[src/rtl/fetch_pkg.sv]
// Shared types and constants for the instruction fetch front-end.
package fetch_pkg;

  localparam int       PC_W      = 12;
  localparam int       INSTR_W   = 16;
  localparam logic [1:0] OP_BRANCH = 2'd2;

  typedef logic [PC_W-1:0] pc_t;

  typedef struct packed {
    logic [INSTR_W-1:0] instr;
    pc_t                pc;
  } fetch_entry_t;

  // Branch-class instructions are the ones the branch logic later resolves into br_*.
  function automatic logic is_branch(input logic [INSTR_W-1:0] instr);
    return instr[1:0] == OP_BRANCH;
  endfunction

  function automatic logic [15:0] sat_add16(input logic [15:0] a, input logic [15:0] b);
    logic [16:0] sum;
    sum = {1'b0, a} + {1'b0, b};
    return sum[16] ? 16'hFFFF : sum[15:0];
  endfunction

endpackage

[src/rtl/fetch_fifo.sv]
// First-word-fall-through synchronous FIFO used to buffer fetched instructions.
// Flush clears every entry and takes priority over a same-cycle push.
module fetch_fifo
  import fetch_pkg::*;
#(
  parameter int  DEPTH   = 4,
  parameter type entry_t = fetch_entry_t
) (
  input  logic                       clk,
  input  logic                       rst,
  input  logic                       push,
  input  entry_t                     push_data,
  input  logic                       pop,
  input  logic                       flush,
  output entry_t                     head,
  output logic [$clog2(DEPTH+1)-1:0] count,
  output logic                       full,
  output logic                       empty
);

  localparam int PTR_W = $clog2(DEPTH);
  localparam int CNT_W = $clog2(DEPTH + 1);

  entry_t           mem [DEPTH];
  logic [PTR_W-1:0] rd_ptr;
  logic [PTR_W-1:0] wr_ptr;
  logic             do_push;
  logic             do_pop;

  assign empty   = (count == '0);
  assign full    = (count == CNT_W'(DEPTH));
  assign do_push = push & ~flush;
  assign do_pop  = pop & ~empty;
  assign head    = mem[rd_ptr];

  // NOTE: sequential state uses non-blocking assignments so every register samples pre-edge values.
  always_ff @(posedge clk or posedge rst) begin
    if (rst) begin
      rd_ptr <= '0;
      wr_ptr <= '0;
      count  <= '0;
    end else if (flush) begin
      rd_ptr <= '0;
      wr_ptr <= '0;
      count  <= '0;
    end else begin
      if (do_push) wr_ptr <= wr_ptr + PTR_W'(1);
      if (do_pop)  rd_ptr <= rd_ptr + PTR_W'(1);
      count <= count + CNT_W'(do_push) - CNT_W'(do_pop);
    end
  end

  // NOTE: storage is deliberately not reset; validity is tracked by count, so the array maps to plain RAM.
  always_ff @(posedge clk) begin
    if (do_push) mem[wr_ptr] <= push_data;
  end

  a_no_underflow: assert property (@(posedge clk) disable iff (rst) pop |-> !empty);
  a_no_overflow:  assert property (@(posedge clk) disable iff (rst) (push && !pop && !flush) |-> !full);

endmodule

[src/rtl/fetch_unit.sv]
// Instruction fetch front-end: PC, credit-gated memory requests, response FIFO, branch redirect.
// Optional performance counters are built when FETCH_PERF_CNT_EN is defined.
module fetch_unit
  import fetch_pkg::*;
#(
  parameter int  DEPTH    = 4,
  parameter pc_t RESET_PC = 12'h000
) (
  input  logic               clk,
  input  logic               rst,
  output logic               imem_req_valid,
  input  logic               imem_req_ready,
  output pc_t                imem_req_addr,
  input  logic               imem_rsp_valid,
  input  logic [INSTR_W-1:0] imem_rsp_data,
  output logic               instr_valid,
  input  logic               instr_ready,
  output logic [INSTR_W-1:0] instr_data,
  output pc_t                instr_pc,
  input  logic               br_valid,
  input  logic               br_taken,
  input  pc_t                br_target
`ifdef FETCH_PERF_CNT_EN
  ,
  output logic [15:0]        perf_fetched,
  output logic [15:0]        perf_flushed,
  output logic [15:0]        perf_redirects
`endif
);

  localparam int               PTR_W = $clog2(DEPTH);
  localparam int               CNT_W = $clog2(DEPTH + 1);
  localparam logic [CNT_W:0]   CAP   = (CNT_W + 1)'(DEPTH);

  pc_t              pc;
  logic [CNT_W-1:0] outstanding;
  logic [CNT_W-1:0] stale;
  logic [CNT_W-1:0] fifo_count;
  logic             fifo_full;
  logic             fifo_empty;
  fetch_entry_t     fifo_head;
  fetch_entry_t     push_entry;

  pc_t              tag_mem [DEPTH];
  logic [PTR_W-1:0] tag_rd;
  logic [PTR_W-1:0] tag_wr;

  logic redirect;
  logic credit_ok;
  logic req_fire;
  logic rsp_push;
  logic rsp_drop;
  logic pop;

  assign redirect  = br_valid & br_taken;
  // In-flight requests plus buffered words never exceed DEPTH, so every response has a FIFO slot.
  assign credit_ok = ({1'b0, outstanding} + {1'b0, fifo_count}) < CAP;

  assign imem_req_valid = ~rst & ~redirect & credit_ok;
  assign imem_req_addr  = pc;
  assign req_fire       = imem_req_valid & imem_req_ready;

  assign rsp_push = imem_rsp_valid & ~redirect & (stale == '0);
  assign rsp_drop = imem_rsp_valid & (redirect | (stale != '0));
  assign pop      = instr_valid & instr_ready;

  always_ff @(posedge clk or posedge rst) begin
    if (rst) begin
      pc <= RESET_PC;
    end else if (redirect) begin
      pc <= br_target;
    end else if (req_fire) begin
      pc <= pc + pc_t'(1);
    end
  end

  always_ff @(posedge clk or posedge rst) begin
    if (rst) begin
      outstanding <= '0;
      stale       <= '0;
    end else begin
      outstanding <= outstanding + CNT_W'(req_fire) - CNT_W'(imem_rsp_valid);
      // Everything still in flight after this cycle belongs to the abandoned path.
      if (redirect) begin
        stale <= outstanding - CNT_W'(imem_rsp_valid);
      end else if (imem_rsp_valid && (stale != '0)) begin
        stale <= stale - CNT_W'(1);
      end
    end
  end

  // PC tags follow requests in order; stale responses never consume a tag since the queue was cleared.
  always_ff @(posedge clk or posedge rst) begin
    if (rst) begin
      tag_rd <= '0;
      tag_wr <= '0;
    end else if (redirect) begin
      tag_rd <= '0;
      tag_wr <= '0;
    end else begin
      if (req_fire) tag_wr <= tag_wr + PTR_W'(1);
      if (rsp_push) tag_rd <= tag_rd + PTR_W'(1);
    end
  end

  always_ff @(posedge clk) begin
    if (req_fire) tag_mem[tag_wr] <= pc;
  end

  assign push_entry.instr = imem_rsp_data;
  assign push_entry.pc    = tag_mem[tag_rd];

  fetch_fifo #(
    .DEPTH   (DEPTH),
    .entry_t (fetch_entry_t)
  ) u_fifo (
    .clk       (clk),
    .rst       (rst),
    .push      (rsp_push),
    .push_data (push_entry),
    .pop       (pop),
    .flush     (redirect),
    .head      (fifo_head),
    .count     (fifo_count),
    .full      (fifo_full),
    .empty     (fifo_empty)
  );

  assign instr_valid = ~fifo_empty;
  assign instr_data  = fifo_empty ? '0 : fifo_head.instr;
  assign instr_pc    = fifo_empty ? '0 : fifo_head.pc;

`ifdef FETCH_PERF_CNT_EN
  logic [15:0] flush_inc;

  // NOTE: every always_comb output gets a default first so no path can infer a latch.
  always_comb begin
    flush_inc = '0;
    if (redirect) flush_inc = 16'(fifo_count) - 16'(pop);
    if (rsp_drop) flush_inc = flush_inc + 16'd1;
  end

  always_ff @(posedge clk or posedge rst) begin
    if (rst) begin
      perf_fetched   <= '0;
      perf_flushed   <= '0;
      perf_redirects <= '0;
    end else begin
      perf_fetched   <= sat_add16(perf_fetched, 16'(rsp_push));
      perf_flushed   <= sat_add16(perf_flushed, flush_inc);
      perf_redirects <= sat_add16(perf_redirects, 16'(redirect));
    end
  end
`endif

  a_rsp_has_request: assert property (@(posedge clk) disable iff (rst)
    imem_rsp_valid |-> (outstanding != '0));
  a_credit_bound: assert property (@(posedge clk) disable iff (rst)
    ({1'b0, outstanding} + {1'b0, fifo_count}) <= CAP);
  a_push_has_room: assert property (@(posedge clk) disable iff (rst)
    (rsp_push && !pop) |-> !fifo_full);

endmodule

[config.mk]
export PLATFORM = ihp-sg13g2
export DESIGN_NAME = fetch_unit
export DESIGN_NICKNAME = d
export VERILOG_FILES = /design/src/rtl/fetch_pkg.sv /design/src/rtl/fetch_fifo.sv /design/src/rtl/fetch_unit.sv
export SDC_FILE = /design/constraint.sdc
export NUM_CORES = 1
export LEC_CHECK = 0
export ABC_AREA = 1
export BUFFER_PORTS_ARGS = -buffer_cell sg13g2_buf_4
export CAP_MARGIN = 20
export CELL_PAD_IN_SITES_DETAIL_PLACEMENT = 0
export CELL_PAD_IN_SITES_GLOBAL_PLACEMENT = 1
export CORE_UTILIZATION = 51
export CTS_CLUSTER_SIZE = 6
export DETAILED_ROUTE_END_ITERATION = 8
export GPL_TIMING_DRIVEN = 0
export PLACE_DENSITY = 0.84
export RECOVER_POWER = 100
export SYNTH_ARGS = -nofsm -noshare
export SYNTH_HDL_FRONTEND = slang
export SYNTH_HIERARCHICAL = 1
export SYNTH_SLANG_ARGS = --single-unit
export TNS_END_PERCENT = 5
[constraint.sdc]
create_clock -name clk -period 6.9 [get_ports clk]
set_clock_uncertainty 0.2 [all_clocks]
set_input_delay 2.07 -clock clk [delete_from_list [all_inputs] [get_ports clk]]
set_output_delay 2.07 -clock clk [all_outputs]
set_load 0.02 [all_outputs]
==> results of run 1 <==
==> worst max-delay path, delay by kind of cell <==
kind	cells	cell delay (ns)
and+or+nand+nor	3	0.33
buffers and inverters	5	0.58
==> power groups by stage <==
stage	combinational, uW	sequential [uW]	clock, uW
final	969	1980	1030
after global routing	1090	2000	1090
after CTS	1060	1980	1040
after detailed placement	1060	1990	0
after global placement	1000	1990	0
after floorplan	628	1970	0
==> placed cells by master, fill, tap and decap left out, types with 16 or more instances in the layout <==
master and instances:
buf_8 33, buf_4 39, tiehi 160, buf_16 16, nor2_1 28, buf_1 170, a22oi_1 47, dfrbpq_1 189
nor2b_1 30, nand3_1 19, a21oi_1 97, nand2_1 263, inv_1 72, o21ai_1 164
==> area by class of cell <==
cell class / count / share of cell area [%]
buffer: 69 / 2.69
clock buffer: 49 / 7.41
clock inverter: 3 / 0.0804
inverter: 76 / 2.21
multi-input combinational: 698 / 29.7
sequential: 189 / 45.6
tie: 160 / 5.72
timing repair buffer: 145 / 6.54
==> routing by layer <==
metal	GRT usage [%]	wire (um)	up-vias
Metal2	26.9	19100	3696
Metal1	-	-	4136
Metal3	16.5	15900	173
Metal4	0.248	1440	0
Metal5	0	0	-
==> stage by stage <==
| step | std cells | hold WS [ns] | setup slack [ns] | power, uW |
|---|---|---|---|---|
| floorplan | 1192 | 0.0676 | 2.15 | 2600 |
| global placement | 1268 | 0.0777 | 1.95 | 2990 |
| detailed placement | 1337 | 0.0801 | 1.67 | 3050 |
| CTS | 1389 | 0.0884 | 1.66 | 4080 |
| global route | 1389 | 0.0993 | 1.51 | 4180 |
| finish | 1389 | 0.0885 | 1.63 | 3980 |
==> how the worst max path moves through the flow <==
stage	startpoint	endpoint	slack (ns)	depth (start not counted)
floorplan	rst	imem_req_valid	2.15	4
global placement	rst	imem_req_valid	1.95	6
detailed placement	rst	imem_req_valid	1.67	8
CTS	rst	imem_req_valid	1.66	8
global route	rst	imem_req_valid	1.51	8
finish	rst	imem_req_valid	1.63	8
==> sequential cells by signal (all words and copies together), names as in the netlist <==
register / flops
outstanding: 3
u_fifo/count: 3
tag_mem: 48
imem_req_addr: 12
tag_rd: 2
stale: 3
u_fifo/rd_ptr: 2
tag_wr: 2
u_fifo/wr_ptr: 2
u_fifo/mem: 112
==> summary.md, run 1 <==
| Metric | Value |
|---|---|
| Status | `finished with violations` |
| Failing checks | `max-fanout violations` |
| Worst Hold End | `u_fifo/mem[0][10]$_DFFE_PP_` |
| Post-layout util | `63.7%` |
| Hold Buf Count CTS | `0` |
| TritonCTS Sinks | `189` |
| Worst-path maximum fanout | `8` |
| Clock power frac | `25.9%` |
| Design Area, Final | `20300 um2` |
| Clock transition at path regs | `0.03 ns` |
| Yosys warns | `4` |
| Setup TNS | `0 ns` |
| Crit Path Class | `in2out` |
| Clock Tree Root | `buf_8` |
| Worst reg2reg path endpoint | `tag_mem[2][8]$_DFFE_PP_` |
| Placed inst area | `19300 um2` |
| Die Y | `215 um` |
| Relative slew slack | `87.6%` |
| Clock Latency Late Sink | `0.37 ns` |
| Row count | `47` |
| Die area | `46300 um2` |
| Worst vdd ir | `9100 uV` |
| Filler Cells Inserted | `1686` |
| Vias per Instance | `5.76` |
| Routed Antenna Nets | `0` |
| Min cycle time layout | `5.27 ns` |
| Switching portion of total power | `27.1%` |
| WP data required | `4.63 ns` |
| First-pass DRT Iterations | `5` |
| Well-Tap Cells | `0` |
| CP cell instances | `buf_1 > inv_4 > buf_1 > buf_1 > nand3_1 > nor2_1 > and2_1 > buf_1` |
| Worst flop-to-flop path startpoint | `u_fifo/count[1]$_DFF_PP0_` |
| Combinational share of power | `24.3%` |
| Diode count | `0` |
| Post-DP HPWL | `27.4 mm` |
| Worst setup SP type | `primary input` |
| Worst Tran Pin Value | `0.311 ns` |
| CTS H-tree depth | `5` |
| GPL Wtd Cong | `0.483` |
| Max cap viols | `0` |
| Pin count of the biggest net entering global routing | `17` |
| Sequential Power Share | `49.7%` |
| Number of global-route vias before repair | `8385` |
| Crit path DAT | `3.00 ns` |
| Hold path startpoint | `u_fifo/mem[0][10]$_DFFE_PP_` |
| I/O pin cnt | `77` |
| Psw | `1080 uW` |
| CTS tree | `built` |
| Area occupied by multi-input gates | `6040 um2` |
| Via count | `8005` |
| Wire per inst | `26.3 um` |
| CP most frequent cell | `buf_1` |
| Die Wd | `215 um` |
| Worst Hold Class | `reg2reg` |
| Cts bufs inserted | `49` |
| P per Cell Area | `196 nW/um2` |
| Max Slew Vio Count | `0` |
| Slowest stage delay, CP | `0.24 ns` |
| Resize count post-CTS | `0` |
| Finish-stage setup viols | `0` |
| Core area | `31900 um2` |
| CP Capture Type | `output port` |
| Final net count | `1423` |
| Max-fanout violation count | `1` |
| Area growth, synth to finish | `22.6%` |
| First-pass GRT wire length | `56.4 mm` |
| Lkg Pwr | `0.827 uW` |
| RSZ-0062 raised after global routing | `no` |
| Internal | `2900 uW` |
| Syn Inst Count | `1034` |
| Initial antenna violation count | `0` |
| CP max-delay cell | `buf_1` |
| Starting Density | `51.9%` |
| GRT overflow | `0` |
| Cell Area, Synth | `16600 um2` |
| Syn avg cell area | `16.0 um2` |
| Total track usage | `10.7%` |
| Iter 0 DRT Violations | `380` |
| Final Hold Violating Endpoints | `0` |
| R2R setup slack | `4.30 ns` |
| Reg2reg path depth | `12` |
| Hold depth | `2` |
| WL final | `36.5 mm` |
| Postcts setup bufs | `0` |
| Maximum root-to-sink buffer count | `3` |
| # port buffers | `76` |
| Residual DRC count | `0` |
| Fin crit share | `76.3%` |
| Fraction of layout cells with a size suffix above 1 | `8.28%` |
| Max Clk Rate | `190 MHz` |
| Storage cell area | `9260 um2` |
Note: power is estimated with default switching activity, not from simulation.
==> inputs of run 2 (changes only) <==
--- a/config.mk
+++ b/config.mk
@@ -5,7 +5,7 @@
 export SDC_FILE = /design/constraint.sdc
 export NUM_CORES = 1
 export LEC_CHECK = 0
-export ABC_AREA = 1
+export ABC_AREA = 0
 export BUFFER_PORTS_ARGS = -buffer_cell sg13g2_buf_4
 export CAP_MARGIN = 20
 export CELL_PAD_IN_SITES_DETAIL_PLACEMENT = 0
@@ -14,7 +14,7 @@
 export CTS_CLUSTER_SIZE = 6
 export DETAILED_ROUTE_END_ITERATION = 8
 export GPL_TIMING_DRIVEN = 0
-export PLACE_DENSITY = 0.84
+export PLACE_DENSITY = 0.79
 export RECOVER_POWER = 100
 export SYNTH_ARGS = -nofsm -noshare
 export SYNTH_HDL_FRONTEND = slang
==> constraint.sdc (replaced) <==
create_clock -name clk -period 5.24 [get_ports clk]
set_clock_uncertainty 0.2 [all_clocks]
set_input_delay 1.572 -clock clk [delete_from_list [all_inputs] [get_ports clk]]
set_output_delay 1.572 -clock clk [all_outputs]
set_load 0.02 [all_outputs]
==> summary.md, run 2 <==
| Metric | Value |
|---|---|
| Slowest stage delay, CP | `0.30 ns (+0.06 ns)` |
| Failing checks | `max-fanout violations` |
| Reg2reg path depth | `11 (-1)` |
| Post-DP HPWL | `22.1 mm (-19%)` |
| Cell Area, Synth | `16300 um2 (-1.8%)` |
| Yosys warns | `4 (unchanged)` |
| RSZ-0062 raised after global routing | `no` |
| Commonest cells after routing, fill and taps aside | `dfrbpq_1, tiehi, mux2_1, buf_1, mux4_1` |
| Iter 0 DRT Violations | `214 (-44%)` |
| Lkg Pwr | `0.842 uW (+1.8%)` |
| Worst setup startpoint | `br_taken` |
| Die Y | `214 um (-0.77%)` |
| Routed Antenna Nets | `0 (unchanged)` |
| Count of cell types in the netlist | `35` |
| Clock Tree Root | `buf_8` |
| Largest cells by area after synthesis | `dfrbpq_1, mux2_1, mux4_1` |
| Synthesized flop and latch total | `189` |
| CTS H-tree depth | `5 (unchanged)` |
| Core area | `31000 um2 (-2.9%)` |
| I/O pin cnt | `77 (unchanged)` |
| Postcts setup bufs | `0 (unchanged)` |
| Initial antenna violation count | `0 (unchanged)` |
| Number of global-route vias before repair | `6217 (-26%)` |
| Area growth, synth to finish | `21.2%` |
| Final net count | `984 (-31%)` |
| Max reg flops | `112 (unchanged)` |
| Residual DRC count | `0 (unchanged)` |
| CP max-delay cell | `buf_1` |
| CP most frequent cell | `buf_1` |
| Well-Tap Cells | `0 (unchanged)` |
| GRT overflow | `0 (unchanged)` |
| Pin count of the biggest net entering global routing | `17 (unchanged)` |
| Syn Inst Count | `623 (-40%)` |
| CP cell instances | `dlygate4sd2_1 > nand2_1 > buf_1 > inv_1 > buf_1 > buf_1 > buf_1 > buf_1 > buf_16 > buf_1 > nand2b_1 > nor3_1 > buf_8 > buf_1 > buf_1 > buf_1 > mux2_1` |
| Resize count post-CTS | `0 (unchanged)` |
| Worst Hold Class | `reg2reg` |
| Hold Buf Count CTS | `0 (unchanged)` |
| GPL Wtd Cong | `0.511 (+5.9%)` |
| Fin crit share | `84.6%` |
| Row count | `46 (-2.1%)` |
| Commonest non-fill, non-tap cell in the layout | `dfrbpq_1` |
| Total track usage | `8.64% (-2.0 points)` |
| Design Area, Final | `19700 um2 (-2.9%)` |
| Yosys top cell by area | `dfrbpq_1` |
| Max cap viols | `0 (unchanged)` |
| Vias per Instance | `5.84 (+1.3%)` |
| Worst flop-to-flop path startpoint | `stale[0]$_DFFE_PP0P_` |
| CP Capture Type | `register` |
| Max-fanout violation count | `1 (unchanged)` |
| Worst Tran Pin Value | `0.451 ns (+0.140 ns)` |
| Fraction of layout cells with a size suffix above 1 | `11.4% (+3.1 points)` |
| Via count | `5546 (-31%)` |
| Post-layout util | `63.6% (about the same)` |
| Sequential-to-total area share from yosys stat | `56.9%` |
| Storage cell area | `9260 um2 (unchanged)` |
| First-pass GRT wire length | `44.7 mm (-21%)` |
| Worst-path maximum fanout | `8 (unchanged)` |
| Clock Latency Late Sink | `0.37 ns (about the same)` |
| Setup crit end | `u_fifo/mem[0][21]$_DFFE_PP_` |
| Cts bufs inserted | `49 (unchanged)` |
| Syn avg cell area | `26.1 um2 (+63%)` |
| Ys flop type | `dfrbpq_1` |
| Placed inst area | `18800 um2 (-2.6%)` |
| Worst setup SP type | `primary input` |
| Largest Register | `u_fifo/mem` |
| Crit path DAT | `4.48 ns (+1.48 ns)` |
| Post-synth top cells | `dfrbpq_1, mux2_1, mux4_1` |
| Min cycle time layout | `4.43 ns` |
| Most common cell in the netlist | `dfrbpq_1` |
| WL final | `28.9 mm (-21%)` |
| P per Cell Area | `273 nW/um2 (+39%)` |
| Status | `finished with violations` |
| TritonCTS Sinks | `189 (unchanged)` |
| CTS tree | `built` |
| Crit Path Class | `in2reg` |
| Filler Cells Inserted | `1453 (-14%)` |
| Relative slew slack | `82.0% (-5.6 points)` |
| Setup TNS | `0 ns (unchanged)` |
| Final Hold Violating Endpoints | `0 (unchanged)` |
| Area occupied by multi-input gates | `6170 um2 (+2.1%)` |
| First-pass DRT Iterations | `4 (-1)` |
| Clock transition at path regs | `0.03 ns (about the same)` |
| Maximum root-to-sink buffer count | `3 (unchanged)` |
| Diode count | `0 (unchanged)` |
| Die Wd | `214 um (-0.77%)` |
| R2R setup slack | `2.84 ns (-1.46 ns)` |
| Top-area cell type share of the netlist area | `56.9%` |
| WP data required | `5.29 ns (+0.66 ns)` |
| Max Clk Rate | `226 MHz` |
| Starting Density | `52.5% (+0.57 points)` |
| Max Slew Vio Count | `0 (unchanged)` |
| Wire per inst | `30.4 um (+16%)` |
| Worst reg2reg path endpoint | `u_fifo/mem[3][25]$_DFFE_PP_` |
| Finish-stage setup viols | `0 (unchanged)` |
| Die area | `45600 um2 (-1.5%)` |
| Worst vdd ir | `10300 uV (+13%)` |
| # port buffers | `76 (unchanged)` |
run 2: logic make-up (layout without fill, tap and decap cells):
kind of cell | Yosys count | after routing | share of synthesized area (%)
AOI/OAI and AO/OA | 33 | 33 | 1.90
xor gates and xnor gates | 26 | 26 | 2.32
buffers and inverters | 54 | 223 | 4.83
DFF | 189 | 189 | 56.9
muxes | 196 | 196 | 27.0
other | 2 | 160 | 0.0893
and+or+nand+nor | 123 | 123 | 6.96
run 2: area by class of cell:
type	instances	share of cell area (%)
Timing Repair Buffer	117	5.67
Clock buffer	49	7.63
Tie cell	160	5.89
Multi-Input combinational cell	378	31.3
Sequential cell	189	47.0
Buffer	42	2.12
Clock inverter	3	0.0829
Inverter	12	0.331
run 2: where the power goes:
part           total [uW]  internal (uW)  switching, uW
logic                1210            711            504
registers            2810           2620            188
clock network        1350            907            442
run 2: per-layer routing:
layer	vias up	routed length, um	GRT usage [%]
Metal1	2925	-	-
Metal2	2551	15600	21.7
Metal3	70	12600	13.4
Metal4	0	672	0.330
Metal5	-	0	0
run 2: worst min-delay path by stage:
stage                            startpoint                 endpoint  slack, ns  cells after the start
finish              tag_mem[0][4]$_DFFE_PP_  tag_mem[0][4]$_DFFE_PP_       0.09                      2
global route        tag_mem[0][4]$_DFFE_PP_  tag_mem[0][4]$_DFFE_PP_       0.11                      2
CTS                 tag_mem[0][3]$_DFFE_PP_  tag_mem[0][3]$_DFFE_PP_       0.09                      2
detailed placement  tag_mem[0][3]$_DFFE_PP_  tag_mem[0][3]$_DFFE_PP_       0.08                      2
global placement    tag_mem[0][0]$_DFFE_PP_  tag_mem[0][0]$_DFFE_PP_       0.07                      2
floorplan           tag_mem[0][0]$_DFFE_PP_  tag_mem[0][0]$_DFFE_PP_       0.06                      2
run 2: stage by stage:
stage,cells,power (uW),hold WS (ns),setup slack (ns)
final,950,5370,0.0892,0.806
after global routing,950,5580,0.113,0.593
after CTS,950,5490,0.0890,1.06
after detailed placement,898,4140,0.0816,0.673
after global placement,857,4050,0.0738,1.47
after floorplan,781,3710,0.0623,1.61
run 2: worst max-delay path, delay by kind of cell:
| family | cells | cell delay, ns |
|---|---|---|
| buf+inv | 13 | 2.27 |
| mux | 1 | 0.24 |
| simple gates | 3 | 0.39 |
==> inputs of run 3 (changes only) <==
--- a/config.mk
+++ b/config.mk
@@ -5,16 +5,16 @@
 export SDC_FILE = /design/constraint.sdc
 export NUM_CORES = 1
 export LEC_CHECK = 0
-export ABC_AREA = 0
+export ABC_AREA = 1
 export BUFFER_PORTS_ARGS = -buffer_cell sg13g2_buf_4
 export CAP_MARGIN = 20
 export CELL_PAD_IN_SITES_DETAIL_PLACEMENT = 0
 export CELL_PAD_IN_SITES_GLOBAL_PLACEMENT = 1
-export CORE_UTILIZATION = 51
+export CORE_UTILIZATION = 43
 export CTS_CLUSTER_SIZE = 6
 export DETAILED_ROUTE_END_ITERATION = 8
 export GPL_TIMING_DRIVEN = 0
-export PLACE_DENSITY = 0.79
+export PLACE_DENSITY = 0.75
 export RECOVER_POWER = 100
 export SYNTH_ARGS = -nofsm -noshare
 export SYNTH_HDL_FRONTEND = slang
==> constraint.sdc (replaced) <==
create_clock -name clk -period 4 [get_ports clk]
set_clock_uncertainty 0.2 [all_clocks]
set_input_delay 1.2 -clock clk [delete_from_list [all_inputs] [get_ports clk]]
set_output_delay 1.2 -clock clk [all_outputs]
set_load 0.02 [all_outputs]
==> summary.md, run 3 (synthesized netlist as in run 1, its figures left out) <==
| Metric | Value |
|---|---|
| Setup crit end | `u_fifo/mem[2][14]$_DFFE_PP_` |
| Min cycle time layout | `3.54 ns` |
| R2R setup slack | `1.58 ns (-1.26 ns)` |
| Commonest non-fill, non-tap cell in the layout | `nand2_1` |
| Well-Tap Cells | `0 (unchanged)` |
| Worst reg2reg path endpoint | `tag_mem[2][8]$_DFFE_PP_` |
| Worst-path maximum fanout | `8 (unchanged)` |
| Clock Latency Late Sink | `0.37 ns (about the same)` |
| # port buffers | `76 (unchanged)` |
| Hold Buf Count CTS | `0 (unchanged)` |
| Design Area, Final | `20300 um2 (+3.0%)` |
| Die Y | `231 um (+8.3%)` |
| Resize count post-CTS | `0 (unchanged)` |
| GPL Wtd Cong | `0.498 (-2.5%)` |
| I/O pin cnt | `77 (unchanged)` |
| Max cap viols | `0 (unchanged)` |
| Routed Antenna Nets | `0 (unchanged)` |
| Placed inst area | `19300 um2 (+2.7%)` |
| Worst flop-to-flop path startpoint | `u_fifo/count[1]$_DFF_PP0_` |
| Initial antenna violation count | `0 (unchanged)` |
| Iter 0 DRT Violations | `343 (+60%)` |
| WP data required | `4.04 ns (-1.25 ns)` |
| Max Slew Vio Count | `0 (unchanged)` |
| Vias per Instance | `5.68 (-2.7%)` |
| Via count | `7886 (+42%)` |
| Hold depth | `2 (unchanged)` |
| Die Wd | `231 um (+8.3%)` |
| CTS H-tree depth | `5 (unchanged)` |
| GRT overflow | `0 (unchanged)` |
| Row count | `51 (+11%)` |
| WL final | `36.9 mm (+28%)` |
| Starting Density | `43.9% (-8.6 points)` |
| Crit Path Class | `in2reg` |
| Final Hold Violating Endpoints | `0 (unchanged)` |
| Filler Cells Inserted | `2154 (+48%)` |
| Area growth, synth to finish | `22.6%` |
| Worst setup SP type | `primary input` |
| Max Clk Rate | `283 MHz` |
| Hold path startpoint | `u_fifo/mem[0][16]$_DFFE_PP_` |
| Worst Hold Class | `reg2reg` |
| Worst vdd ir | `8090 uV (-22%)` |
| Pin count of the biggest net entering global routing | `17 (unchanged)` |
| Failing checks | `max-fanout violations` |
| Finish-stage setup viols | `0 (unchanged)` |
| Worst Tran Pin Value | `0.264 ns (-0.187 ns)` |
| Commonest cells after routing, fill and taps aside | `nand2_1, dfrbpq_1, buf_1, o21ai_1, tiehi` |
| First-pass GRT wire length | `56.9 mm (+27%)` |
| Status | `finished with violations` |
| Clock transition at path regs | `0.03 ns (about the same)` |
| Setup TNS | `0 ns (unchanged)` |
| Crit path DAT | `3.57 ns (-0.91 ns)` |
| Residual DRC count | `0 (unchanged)` |
| Core area | `37800 um2 (+22%)` |
| First-pass DRT Iterations | `4 (unchanged)` |
| Max reg flops | `112 (unchanged)` |
| Total track usage | `9.20% (+0.56 points)` |
| Lkg Pwr | `1.19 uW (+42%)` |
| Die area | `53500 um2 (+17%)` |
| Post-DP HPWL | `28.1 mm (+27%)` |
| Number of global-route vias before repair | `8169 (+31%)` |
| TritonCTS Sinks | `189 (unchanged)` |
| Maximum root-to-sink buffer count | `3 (unchanged)` |
| Fraction of layout cells with a size suffix above 1 | `8.28% (-3.1 points)` |
| CTS tree | `built` |
| Clock Tree Root | `buf_8` |
| Largest Register | `u_fifo/mem` |
| P per Cell Area | `338 nW/um2 (+24%)` |
| Worst setup startpoint | `br_taken` |
| Max-fanout violation count | `1 (unchanged)` |
| Relative slew slack | `89.5% (+7.5 points)` |
| Wire per inst | `26.6 um (-12%)` |
| Diode count | `0 (unchanged)` |
| Reg2reg path depth | `12 (+1)` |
| Fin crit share | `88.4%` |
| CP Capture Type | `register` |
| Final net count | `1423 (+45%)` |
| RSZ-0062 raised after global routing | `no` |
| Cts bufs inserted | `49 (unchanged)` |
| Postcts setup bufs | `0 (unchanged)` |
==> run 3: power breakdown <==
group	internal, uW	switching, uW
clock	1190	591
sequential	3230	183
combinational	587	1080
total	5010	1860
==> run 3: area by class of cell <==
| class | count | area (um2) | area share [%] |
|---|---|---|---|
| Buffer | 69 | 539 | 2.65 |
| Clock buffer | 49 | 1500 | 7.41 |
| Clock inverter | 3 | 16.3 | 0.0804 |
| Inverter | 76 | 461 | 2.27 |
| Multi-Input combinational cell | 698 | 6030 | 29.7 |
| Sequential cell | 189 | 9260 | 45.6 |
| Tie cell | 160 | 1160 | 5.72 |
| Timing Repair Buffer | 145 | 1330 | 6.54 |
==> run 3: worst min path at each step <==
stage,to,slack [ns]
2_1_floorplan,u_fifo/mem[2][16]$_DFFE_PP_,0.07
6_report,u_fifo/mem[0][16]$_DFFE_PP_,0.09
3_5_place_dp,u_fifo/mem[0][16]$_DFFE_PP_,0.08
4_1_cts,u_fifo/mem[0][16]$_DFFE_PP_,0.09
5_1_grt,u_fifo/mem[2][13]$_DFFE_PP_,0.1
3_3_place_gp,u_fifo/mem[2][10]$_DFFE_PP_,0.08
==> run 3: worst max-delay path, stage by stage <==
cell	delay, ns
dlygate4sd2_1	0.19
nand2_1	0.06
buf_1	0.11
buf_1	0.18
inv_1	0.09
buf_1	0.11
buf_1	0.09
buf_1	0.16
nor2_1	0.11
nand2_1	0.12
inv_1	0.12
nand3_1	0.11
buf_1	0.12
buf_4	0.10
buf_1	0.17
buf_1	0.18
buf_1	0.22
o21ai_1	0.14
==> run 3: per-layer routing <==
metal	wire, um	vias up	track usage, %
Metal1	-	4122	-
Metal2	19300	3615	22.8
Metal3	16600	149	14.7
Metal4	1100	0	0.146
Metal5	0	-	0
==> run 3: through the flow <==
step                      util (%)  power [uW]  cells  setup slack (ns)  hold WS, ns
after floorplan                  -        4490   1192             0.994       0.0676
after global placement        49.8        5180   1268             0.708       0.0771
after detailed placement      51.2        5280   1337             0.282       0.0797
after CTS                     55.2        7070   1389             0.491       0.0888
after global routing          53.8        7220   1389             0.223       0.0991
final                         53.8        6870   1389             0.463       0.0854
